--- src/rtl/spin_readout_collector.sv ---
// Spin read-out collector: captures spin-state vectors on read-out strobes into a flop FIFO,
// then streams them word-serially over a valid/ready link once the final run has been captured.
module spin_readout_collector #(
  parameter int unsigned N_SPIN = 50,
  parameter int unsigned DEPTH  = 16,
  parameter int unsigned OUT_W  = 8
) (
  input  logic                      i_clk,
  input  logic                      i_rstn,
  input  logic                      conf_sys_ctrl_reg_RESET,
  input  logic                      config_dig_spin_read_out_ena_q,
  input  logic [N_SPIN-1:0]         spin_state_in,
  input  logic                      final_run,
  output logic [OUT_W-1:0]          o_data,
  output logic                      o_valid,
  input  logic                      i_ready,
  output logic                      o_last_beat,
  output logic                      o_last_entry,
  output logic [$clog2(DEPTH):0]    capture_count,
  output logic                      overflow,
  output logic                      conf_sys_stat_reg_READOUT_DONE
);

  localparam int unsigned BEATS  = (N_SPIN + OUT_W - 1) / OUT_W;
  localparam int unsigned PAD_W  = BEATS * OUT_W;
  localparam int unsigned PTR_W  = $clog2(DEPTH);
  localparam int unsigned CNT_W  = PTR_W + 1;
  localparam int unsigned BEAT_W = (BEATS > 1) ? $clog2(BEATS) : 1;

  typedef enum logic [1:0] {
    S_COLLECT = 2'd0,
    S_DRAIN   = 2'd1,
    S_DONE    = 2'd2
  } state_t;

  state_t                   r_state;
  logic                     r_reset_q;
  logic [N_SPIN-1:0]        r_mem [DEPTH];
  logic [PTR_W-1:0]         r_wr_ptr;
  logic [PTR_W-1:0]         r_rd_ptr;
  logic [BEAT_W-1:0]        r_beat;
  logic [CNT_W-1:0]         r_count;
  logic                     r_overflow;
  logic                     r_valid;
  logic                     r_done;

  logic                     w_soft_clr;
  logic                     w_full;
  logic                     w_wr_en;
  logic                     w_xfer;
  logic                     w_last_beat;
  logic                     w_last_entry;
  logic [BEATS-1:0][OUT_W-1:0] w_beats;

  assign w_soft_clr   = conf_sys_ctrl_reg_RESET & ~r_reset_q;
  assign w_full       = (r_count == CNT_W'(DEPTH));
  assign w_wr_en      = ~w_soft_clr & (r_state == S_COLLECT) &
                        config_dig_spin_read_out_ena_q & ~w_full;
  assign w_xfer       = r_valid & i_ready;
  assign w_last_beat  = (r_beat == BEAT_W'(BEATS - 1));
  assign w_last_entry = ({1'b0, r_rd_ptr} == (r_count - CNT_W'(1)));

  // Zero-extend the stored vector to a whole number of beats; bit 0 lands in beat 0, bit 0.
  assign w_beats = PAD_W'(r_mem[r_rd_ptr]);

  // Beat data and flags are only meaningful while valid; forced to 0 otherwise.
  assign o_data                         = r_valid ? w_beats[r_beat] : '0;
  assign o_valid                        = r_valid;
  assign o_last_beat                    = r_valid & w_last_beat;
  assign o_last_entry                   = r_valid & w_last_entry;
  assign capture_count                  = r_count;
  assign overflow                       = r_overflow;
  assign conf_sys_stat_reg_READOUT_DONE = r_done;

  // Soft-reset level history for rising-edge detection.
  always_ff @(posedge i_clk or negedge i_rstn) begin
    if (!i_rstn) begin
      r_reset_q <= 1'b0;
    end else begin
      r_reset_q <= conf_sys_ctrl_reg_RESET;
    end
  end

  // Vector storage; contents are never read before being written after a clear.
  always_ff @(posedge i_clk) begin
    if (w_wr_en) begin
      r_mem[r_wr_ptr] <= spin_state_in;
    end
  end

  // Control FSM with pointers, counters and status flags.
  always_ff @(posedge i_clk or negedge i_rstn) begin
    if (!i_rstn) begin
      r_state    <= S_COLLECT;
      r_wr_ptr   <= '0;
      r_rd_ptr   <= '0;
      r_beat     <= '0;
      r_count    <= '0;
      r_overflow <= 1'b0;
      r_valid    <= 1'b0;
      r_done     <= 1'b0;
    end else if (w_soft_clr) begin
      r_state    <= S_COLLECT;
      r_wr_ptr   <= '0;
      r_rd_ptr   <= '0;
      r_beat     <= '0;
      r_count    <= '0;
      r_overflow <= 1'b0;
      r_valid    <= 1'b0;
      r_done     <= 1'b0;
    end else begin
      case (r_state)
        S_COLLECT: begin
          if (config_dig_spin_read_out_ena_q) begin
            if (w_full) begin
              r_overflow <= 1'b1;
            end else begin
              r_wr_ptr <= r_wr_ptr + PTR_W'(1);
              r_count  <= r_count + CNT_W'(1);
            end
            // A final-run strobe ends collection even when it was dropped for lack of space.
            if (final_run) begin
              r_state <= S_DRAIN;
              r_valid <= 1'b1;
            end
          end
        end
        S_DRAIN: begin
          if (config_dig_spin_read_out_ena_q) begin
            r_overflow <= 1'b1;
          end
          if (w_xfer) begin
            if (w_last_beat) begin
              r_beat   <= '0;
              r_rd_ptr <= r_rd_ptr + PTR_W'(1);
              if (w_last_entry) begin
                r_state <= S_DONE;
                r_valid <= 1'b0;
                r_done  <= 1'b1;
              end
            end else begin
              r_beat <= r_beat + BEAT_W'(1);
            end
          end
        end
        S_DONE: begin
          if (config_dig_spin_read_out_ena_q) begin
            r_overflow <= 1'b1;
          end
        end
        default: begin
          r_state <= S_COLLECT;
          r_valid <= 1'b0;
        end
      endcase
    end
  end

endmodule
--- config.mk ---
export PLATFORM = ihp-sg13g2
export DESIGN_NAME = spin_readout_collector
export DESIGN_NICKNAME = d
export VERILOG_FILES = /design/src/rtl/spin_readout_collector.sv
export SDC_FILE = /design/constraint.sdc
export NUM_CORES = 1
export LEC_CHECK = 0
export BUFFER_PORTS_ARGS = -buffer_cell sg13g2_buf_1
export CAP_MARGIN = 20
export CORE_MARGIN = 18
export CORE_UTILIZATION = 50
export CTS_BUF_LIST = sg13g2_buf_4
export CTS_CLUSTER_DIAMETER = 100
export CTS_CLUSTER_SIZE = 8
export DETAILED_ROUTE_END_ITERATION = 6
export GPL_TIMING_DRIVEN = 0
export PLACE_DENSITY = 0.71
export SLEW_MARGIN = 20
export SYNTH_ARGS = -nofsm -noshare
export SYNTH_HDL_FRONTEND = slang
export SYNTH_SLANG_ARGS = --single-unit
--- constraint.sdc ---
create_clock -name i_clk -period 1.2 [get_ports i_clk]
set_input_delay 0.06 -clock i_clk [delete_from_list [all_inputs] [get_ports i_clk]]
set_output_delay 0.06 -clock i_clk [all_outputs]
set_load 0.005 [all_outputs]
==> results.json, run 1 <==
{
  "synth_top_area_cell": "dfrbpq_1",
  "p_comb_frac": 0.157,
  "place_inst": 3727,
  "drv_fanout": 1,
  "cts-root-buf": "buf_4",
  "cts_buffers": 121,
  "die_x_um": 417,
  "synth_xor_area_frac": 0.00320,
  "initial_core_util": 0.505,
  "routed_via_density": 6.63,
  "synth_cell_types": 38,
  "pre_cts_ws_ps": -2470,
  "internal_power_w": 0.0545,
  "slowest_stage": "nand4_1",
  "yosys.area_share.simple": 0.0389,
  "first_pass_iters": 7,
  "clockBufferDepth": 3,
  "antenna_found_initial": 1,
  "irDropWorstVdd_v": 0.0139,
  "antenna_cells": 0,
  "die_area_um2": 174000,
  "grt_setup_unrepaired": "yes",
  "vias": 27100,
  "synthMuxAreaShare": 0.305,
  "drt_iter0_drc": 2247,
  "max_freq_ghz": 0.364,
  "grt_max_degree": 17,
  "yosys_warnings": 1,
  "violations": "fanout limit, setup timing",
  "cap_violations": 0,
  "num_rows": 100,
  "remaining_drc_errors": 0,
  "worst_clock_skew_ps": 34.8,
  "yosys_register_bits": 821,
  "port_buffers": 23,
  "p_sw_frac": 0.189,
  "synthTopCellsByArea": "dfrbpq_1, mux2_1, mux4_1",
  "synth_compound_area_frac": 0.0228,
  "worst_ep_arrival_time_ps": 2690,
  "final_common_cell": "mux2_1",
  "path_delay_family": "buffers and inverters",
  "synth.avg_cell_area_um2": 27.0,
  "place_hpwl_um": 149000,
  "report.final.setup_viol": 830,
  "fin_cells": 4093,
  "ant_nets": 0,
  "hold_class": "input port to flip-flop",
  "clk_latency_ps": 600,
  "power_leakage_nw": 4110,
  "end_kind": "primary output",
  "critPathMaxStageDelay_ps": 350,
  "wire_per_inst_um": 49.3,
  "cts.htree.levels": 4,
  "cts.clk_slew.worst_paths_ps": 60,
  "power.density_nw_per_um2": 737,
  "first_global_vias": 26900,
  "nNetsFinal": 4140,
  "hold_viol": 0,
  "fin_ws_ps": -1550,
  "final_cell_mix": "mux2_1, dfrbpq_1, tiehi",
  "worstSetupStartpointType": "flip-flop",
  "seq_power_share": 0.688,
  "syn_area_um2": 72500,
  "numClockSinks": 821,
  "design.core.area_um2": 144000,
  "critPathBufInv": 8,
  "p_clk_frac": 0.155,
  "path_common_cell": "buf_8",
  "area_growth_pct": 25.8,
  "power_switching_w": 0.0127,
  "grt_pass1_wl_um": 265000,
  "status": "finished with violations",
  "worst_ep_required_time_ps": 1140,
  "synth_comb_area_leader": "multiplexers",
  "fin_crit_ps": 2750,
  "totalWireLength_um": 202000,
  "crit_fanout": 8,
  "overflow": 0,
  "io_pins": 74,
  "worst_pin_slew_ps": 450,
  "tap_cells": 0,
  "cp_cell_sequence": "buf_8 -> buf_4 -> buf_8 -> buf_8 -> buf_8 -> buf_8 -> buf_8 -> o21ai_1 -> a221oi_1 -> o21ai_1 -> nand4_1 -> buf_1",
  "drive_gt1_frac": 0.155,
  "critPathKind": "flip-flop to primary output",
  "gp_congestion": 0.534,
  "cts_tree": "built",
  "slew_headroom": 0.821,
  "maxSlewViolCount": 0,
  "die_height_um": 417,
  "yosysTopAreaCellShare": 0.555,
  "ys_seq_area_frac": 0.555,
  "fin_crit_sh": 2.29,
  "synth_cells": 2684,
  "nFillCells": 6311,
  "grtUsageTotal": 0.146
}
==> state kept, by name, indices dropped and copies added (netlist names) <==
signal	flops
r_mem	800
capture_count	5
r_rd_ptr	4
r_wr_ptr	4
r_beat	3
r_state	2
conf_sys_stat_reg_READOUT_DONE	1
overflow	1
r_reset_q	1
==> worst register-to-register path: stages, from the launching register on <==
cell	delay (ps)
dfrbpq_1	200
buf_8	90
buf_16	70
buf_16	80
buf_16	80
buf_16	70
buf_16	80
buf_16	80
nand3b_1	90
o21ai_1	50
and3_2	170
buf_1	80
buf_1	60
buf_1	60
buf_1	60
buf_1	60
buf_1	60
buf_1	60
buf_2	90
nand3_1	90
a21oi_1	70
==> metal layers <==
| metal | track usage | vias to the layer above | wire (µm) |
|---|---|---|---|
| Metal2 | 0.319 | 12900 | 90900 |
| Metal1 | - | 12600 | - |
| Metal4 | 0.0215 | 174 | 16700 |
| Metal5 | 0.00489 | - | 2930 |
| Metal3 | 0.245 | 1391 | 91400 |
==> cell families after synthesis <==
kind of cell    count (synthesis)
mux                          1047
flops                         821
simple gates                  320
buf+inv                       319
compound gates                160
xor+xnor                       16
other cells                     1
==> cell usage after synthesis (all sizes together) <==
cell,instances
a21o,8
a21oi,35
a221oi,24
a22oi,21
and2,11
and3,4
and4,1
buf,307
dfrbpq,821
inv,12
mux2,891
mux4,156
nand2,44
nand2b,42
nand3,26
nand3b,1
nand4,15
nor2,96
nor2b,25
nor3,21
nor4,20
o21ai,72
or2,11
or3,2
or4,1
tiehi,1
xnor2,12
xor2,4
==> timing repair <==
item / CTS / global route
gates resized for setup: 470 / 313
gates cloned: 0 / 0
pin swaps: 45 / 40
hold buffers: 57 / 1
endpoints found under the setup margin: 830 / 830
hold endpoints to repair: 441 / 1
setup buffers: 66 / 120
==> power groups by stage <==
stage / combinational, W / clock [W] / sequential [W]
floorplan: 0.00710 / 0 / 0.0461
detailed placement: 0.00938 / 0 / 0.0468
CTS: 0.00988 / 0.0102 / 0.0462
global placement: 0.00904 / 0 / 0.0467
finish: 0.0106 / 0.0104 / 0.0463
global route: 0.0111 / 0.0112 / 0.0466
==> path summary, 6_finish.rpt <==
path	start	endpoint	slack [ps]	depth (start not counted)
max in group asynchronous	i_rstn	capture_count[0]$_DFFE_PN0P_	260	5
min in group asynchronous	i_rstn	r_beat[0]$_DFFE_PN0P_	320	3
min	config_dig_spin_read_out_ena_q	overflow$_DFFE_PN0P_	80	4
max reg2reg	r_rd_ptr[0]$_DFFE_PN0P_	r_state[1]$_DFFE_PN0P_	-690	20
max	r_rd_ptr[3]$_DFFE_PN0P_	o_data[3]	-1550	12
min reg2reg	overflow$_DFFE_PN0P_	overflow$_DFFE_PN0P_	290	2
==> through the flow <==
step	hold WS, ps	instance area (µm²)	util	TNS [ps]	power, W
6_report	77.1	91200	0.635	-314540	0.0673
3_5_place_dp	159	80300	0.559	-644180	0.0562
3_3_place_gp	157	78700	0.547	-165630	0.0558
2_1_floorplan	92.2	78500	-	-48630	0.0532
4_1_cts	14.7	87500	0.609	-383460	0.0663
5_1_grt	15.2	91200	0.635	-371460	0.0689
==> layout make-up <==
class / instances / area, µm² / share of cell area
sequential: 821 / 40200 / 0.441
multi-input combinational: 1543 / 27100 / 0.297
timing repair buffer: 488 / 9680 / 0.106
buffer: 297 / 6440 / 0.0706
tie: 800 / 5810 / 0.0636
clock buffer: 129 / 1870 / 0.0205
inverter: 12 / 90.7 / 0.000994
clock inverter: 3 / 34.5 / 0.000378
No activity file was read; power rests on OpenSTA's default activity.
==> run 2: changes to the inputs <==
--- a/config.mk
+++ b/config.mk
@@ -14,7 +14,9 @@
 export CTS_CLUSTER_SIZE = 8
 export DETAILED_ROUTE_END_ITERATION = 6
 export GPL_TIMING_DRIVEN = 0
+export HOLD_SLACK_MARGIN = 0.08
 export PLACE_DENSITY = 0.71
+export REMOVE_ABC_BUFFERS = 1
 export SLEW_MARGIN = 20
 export SYNTH_ARGS = -nofsm -noshare
 export SYNTH_HDL_FRONTEND = slang
==> run 2 against run 1 <==
The flow still finishes with violations (fanout limit, setup timing); register-to-register slack about the same; wire length decreased by 23%; core utilization fell by 4.6 points; worst setup slack improved by 350 ps; via count decreased by 10%; clock power about the same; count of clock-buffer cells in the layout unchanged; sequential power barely moved; final area fell by 7.3%; non-clock buffer count shrank 169; fmax up 15%; largest cell class unchanged; largest power group unchanged.
==> results.json, run 2 (synthesis gave the netlist of run 1 again) <==
{
  "initial_core_util": 0.505,
  "gp_congestion": 0.453,
  "first_global_vias": 25700,
  "cap_violations": 0,
  "report.final.setup_viol": 821,
  "ant_nets": 0,
  "routed-wl-metal3_um": 68600,
  "end_kind": "primary output",
  "max_freq_ghz": 0.418,
  "place_hpwl_um": 112000,
  "die_height_um": 417,
  "hold_viol": 0,
  "largest_reg_flops": 800,
  "wire_per_inst_um": 39.5,
  "hold_class": "input port to flip-flop",
  "fin_crit_sh": 2.00,
  "design.core.area_um2": 144000,
  "worst_ep_required_time_ps": 1140,
  "worst_clock_skew_ps": 23.6,
  "antenna_found_initial": 2,
  "grt_setup_unrepaired": "yes",
  "final_cell_mix": "mux2_1, dfrbpq_1, tiehi",
  "io_pins": 74,
  "num_rows": 100,
  "fin_ws_ps": -1190,
  "power.density_nw_per_um2": 779,
  "grt_pass1_wl_um": 219000,
  "power_w": 0.0659,
  "remaining_drc_errors": 0,
  "utilization": 0.589,
  "cts-root-buf": "buf_4",
  "clk_latency_ps": 580,
  "worstSetupStartpointType": "flip-flop",
  "drt_iter0_drc": 1221,
  "violations": "fanout limit, setup timing",
  "clockBufferDepth": 3,
  "crit_fanout": 4,
  "grt_max_degree": 17,
  "drive_gt1_frac": 0.116,
  "first_pass_iters": 5,
  "die_area_um2": 174000,
  "area_growth_pct": 16.6,
  "largest_register": "r_mem",
  "routed_via_density": 6.22,
  "vias": 24400,
  "port_buffers": 73,
  "wl_metal2_um": 81700,
  "nFillCells": 6809,
  "cts.htree.levels": 4,
  "nNetsFinal": 3970,
  "status": "finished with violations",
  "irDropWorstVdd_v": 0.0104,
  "worst_pin_slew_ps": 439,
  "antenna_cells": 0,
  "worst_ep_arrival_time_ps": 2330,
  "numClockSinks": 821,
  "maxSlewViolCount": 0,
  "drv_fanout": 1,
  "final_common_cell": "mux2_1",
  "tap_cells": 0,
  "slew_headroom": 0.825,
  "dpl_cell_area_um2": 76200,
  "cts_tree": "built",
  "fin_crit_ps": 2390,
  "final_area_um2": 84600,
  "overflow": 0,
  "die_x_um": 417,
  "critPathKind": "flip-flop to primary output",
  "totalWireLength_um": 155000,
  "metal4_length_um": 4550,
  "cts.clk_slew.worst_paths_ps": 60,
  "grtUsageTotal": 0.113,
  "cts_buffers": 120,
  "power_leakage_nw": 4320,
  "pre_cts_ws_ps": -2030
}
==> run 2: final cells by class <==
class / count / area (µm²) / share of cell area
repair buffers: 616 / 9450 / 0.112
clock inverters: 1 / 10.9 / 0.000129
flip-flops and latches: 821 / 40200 / 0.476
clock buffers: 129 / 1870 / 0.0221
multi-input cells: 1543 / 27000 / 0.320
tie cells: 800 / 5810 / 0.0687
inverters: 12 / 151 / 0.00178
==> run 2: routing by layer <==
layer / up-vias / track usage / share of wire
Metal1: 12200 / - / -
Metal2: 11600 / 0.273 / 0.53
Metal4: 8 / 0.00490 / 0.029
Metal5: - / 0 / 0.00037
Metal3: 522 / 0.184 / 0.44
==> run 2: path summary, 6_finish.rpt <==
path                                              start                 endpoint  slack, ps  cells after the start
setup / recovery                r_rd_ptr[1]$_DFFE_PN0P_                o_data[5]      -1190                     12
hold / removal                        spin_state_in[33]   r_mem[3][33]$_DFFE_PP_        160                      3
setup reg to reg           capture_count[0]$_DFFE_PN0P_   r_mem[6][40]$_DFFE_PP_       -700                     11
hold reg to reg                    overflow$_DFFE_PN0P_     overflow$_DFFE_PN0P_        290                      2
max in group asynchronous                        i_rstn     overflow$_DFFE_PN0P_        320                      5
min in group asynchronous                        i_rstn  r_rd_ptr[1]$_DFFE_PN0P_        310                      3
==> run 2: metrics by stage <==
step            TNS, ps  cells  hold slack, ps
2_1_floorplan   -999010   3176            92.2
3_3_place_gp   -2493920   3249             163
3_5_place_dp    -937120   3633             162
4_1_cts         -491200   3895            82.5
5_1_grt         -416080   3922            84.3
6_report        -374850   3922             158
==> run 2: repair_timing <==
action / CTS / global route
hold endpoints to repair: 815 / 7
setup endpoints to repair: 831 / 824
setup buffers: 65 / 23
resized for setup: 466 / 221
pin swaps: 54 / 31
hold buffers: 73 / 7
==> run 2: worst max-delay path, stage by stage, from the launching register on <==
cell	delay (ps)
dfrbpq_2	210
buf_8	90
buf_16	70
buf_16	60
buf_16	60
nor2b_2	140
buf_8	100
a221oi_1	70
a21o_1	130
a221oi_1	320
nor2_1	110
a221oi_1	270
buf_1	140
==> run 2: power breakdown <==
group          internal, W  switching, W
Combinational      0.00582       0.00362
Sequential          0.0444       0.00188
Clock              0.00397       0.00619
Total               0.0542        0.0117
==> run 3: changes to the inputs <==
--- a/config.mk
+++ b/config.mk
@@ -17,6 +17,7 @@
 export HOLD_SLACK_MARGIN = 0.08
 export PLACE_DENSITY = 0.71
 export REMOVE_ABC_BUFFERS = 1
+export SKIP_LAST_GASP = 1
 export SLEW_MARGIN = 20
 export SYNTH_ARGS = -nofsm -noshare
 export SYNTH_HDL_FRONTEND = slang
==> run 3 against run 2 <==
The flow still finishes with violations (fanout limit, setup timing); clock skew grew 3.0 ps; clock power is essentially flat; critical path type unchanged; cell count is 0.66% higher; final area is 0.99% lower; worst hold slack got worse by 8.3 ps; via count is 0.90% higher.
==> results.json, run 3 (synthesis gave the netlist of run 1 again) <==
{
  "cts_tree": "built",
  "place_hpwl_um": 112000,
  "fin_cells": 3948,
  "worst_ep_required_time_ps": 1140,
  "place_inst": 3633,
  "first_global_vias": 25600,
  "die_area_um2": 174000,
  "ant_nets": 0,
  "hold_class": "input port to flip-flop",
  "antenna_found_initial": 2,
  "grt_pass1_wl_um": 219000,
  "fin_ws_ps": -1220,
  "fin_crit_sh": 2.01,
  "remaining_drc_errors": 0,
  "initial_core_util": 0.505,
  "report.final.setup_viol": 821,
  "end_kind": "primary output",
  "status": "finished with violations",
  "grtUsageTotal": 0.113,
  "final_common_cell": "mux2_1",
  "port_buffers": 73,
  "routed-wl-metal3_um": 68900,
  "design.core.area_um2": 144000,
  "cts_buffers": 120,
  "worst_ep_arrival_time_ps": 2360,
  "worstSetupStartpointType": "flip-flop",
  "worst_pin_slew_ps": 470,
  "drv_fanout": 1,
  "antenna_cells": 0,
  "worst_clock_skew_ps": 26.6,
  "wire_per_inst_um": 39.2,
  "wl_metal2_um": 80700,
  "grt_setup_unrepaired": "yes",
  "routed_via_density": 6.23,
  "cap_violations": 0,
  "drive_gt1_frac": 0.105,
  "worst_hold_slack_ps": 149,
  "cts-root-buf": "buf_4",
  "io_pins": 74,
  "drt_iter0_drc": 1370,
  "overflow": 0,
  "tap_cells": 0,
  "pre_cts_ws_ps": -2030,
  "routed.top_layer": "Metal5",
  "area_growth_pct": 15.5,
  "num_rows": 100,
  "final_cell_mix": "mux2_1, dfrbpq_1, tiehi",
  "gp_congestion": 0.453,
  "violations": "fanout limit, setup timing",
  "clockBufferDepth": 3,
  "largest_register": "r_mem",
  "vias": 24600,
  "die_height_um": 417,
  "largest_reg_flops": 800,
  "first_pass_iters": 5,
  "power.density_nw_per_um2": 785,
  "slew_headroom": 0.812,
  "numClockSinks": 821,
  "metal4_length_um": 5200,
  "critPathKind": "flip-flop to primary output",
  "cts.htree.levels": 4,
  "totalWireLength_um": 155000,
  "grt_max_degree": 17,
  "hold_viol": 0,
  "max_freq_ghz": 0.414,
  "maxSlewViolCount": 0,
  "reg2reg_slack_ps": -900,
  "die_x_um": 417,
  "power_leakage_nw": 4330,
  "fin_crit_ps": 2420,
  "cts.clk_slew.worst_paths_ps": 60,
  "irDropWorstVdd_v": 0.0104,
  "clk_latency_ps": 570,
  "nNetsFinal": 3996,
  "crit_fanout": 4
}
run 3: timing repair:
item                                   in CTS  in global routing
endpoints found under the hold margin     815                  8
hold buffers                               73                  8
pin swaps                                  47                 32
gates resized for setup                   379                173
setup buffers                              65                 57
setup endpoints to repair                 831                827
run 3: layout make-up:
class	instances	area, µm²
repair buffers	642	8650
tie cells	800	5810
multi-input cells	1543	27000
clock buffers	129	1870
clock inverters	1	10.9
flip-flops and latches	821	40200
inverters	12	123
fillers	6901	60000
run 3: final timing paths:
kind	depth (start not counted)	endpoint	startpoint
setup reg to reg	11	r_mem[10][28]$_DFFE_PP_	capture_count[0]$_DFFE_PN0P_
max in group asynchronous	5	r_reset_q$_DFF_PN0_	i_rstn
hold reg to reg	2	overflow$_DFFE_PN0P_	overflow$_DFFE_PN0P_
hold / removal	3	r_mem[3][33]$_DFFE_PP_	spin_state_in[33]
min in group asynchronous	3	r_rd_ptr[1]$_DFFE_PN0P_	i_rstn
setup / recovery	12	o_data[5]	r_rd_ptr[1]$_DFFE_PN0P_
run 3: through the flow:
| step | area (µm²) | total power (W) | TNS, ps | util |
|---|---|---|---|---|
| floorplan | 72900 | 0.0527 | -999010 | - |
| global placement | 73400 | 0.0553 | -2493920 | 0.511 |
| detailed placement | 76200 | 0.0553 | -937120 | 0.530 |
| CTS | 82100 | 0.0652 | -590330 | 0.571 |
| global route | 83700 | 0.0676 | -558680 | 0.583 |
| finish | 83700 | 0.0657 | -490180 | 0.583 |
run 3: critical path, stage by stage, from the launching register on:
cell and delay (ps):
dfrbpq_2 210, buf_8 90, buf_16 70, buf_16 60, buf_16 60, nor2b_2 140, buf_8 100, a221oi_1 70
a21o_1 130, a221oi_1 330, nor2_1 110, a221oi_1 280, buf_1 140
run 3: power breakdown:
part | total, W | internal (W) | switching [W]
clock | 0.0101 | 0.00397 | 0.00615
combinational | 0.00931 | 0.00573 | 0.00359
sequential | 0.0463 | 0.0444 | 0.00187
run 3: layer usage:
metal | GRT usage | vias up
Metal5 | 0 | -
Metal4 | 0.00432 | 14
Metal3 | 0.184 | 638
Metal2 | 0.273 | 11700
Metal1 | - | 12300
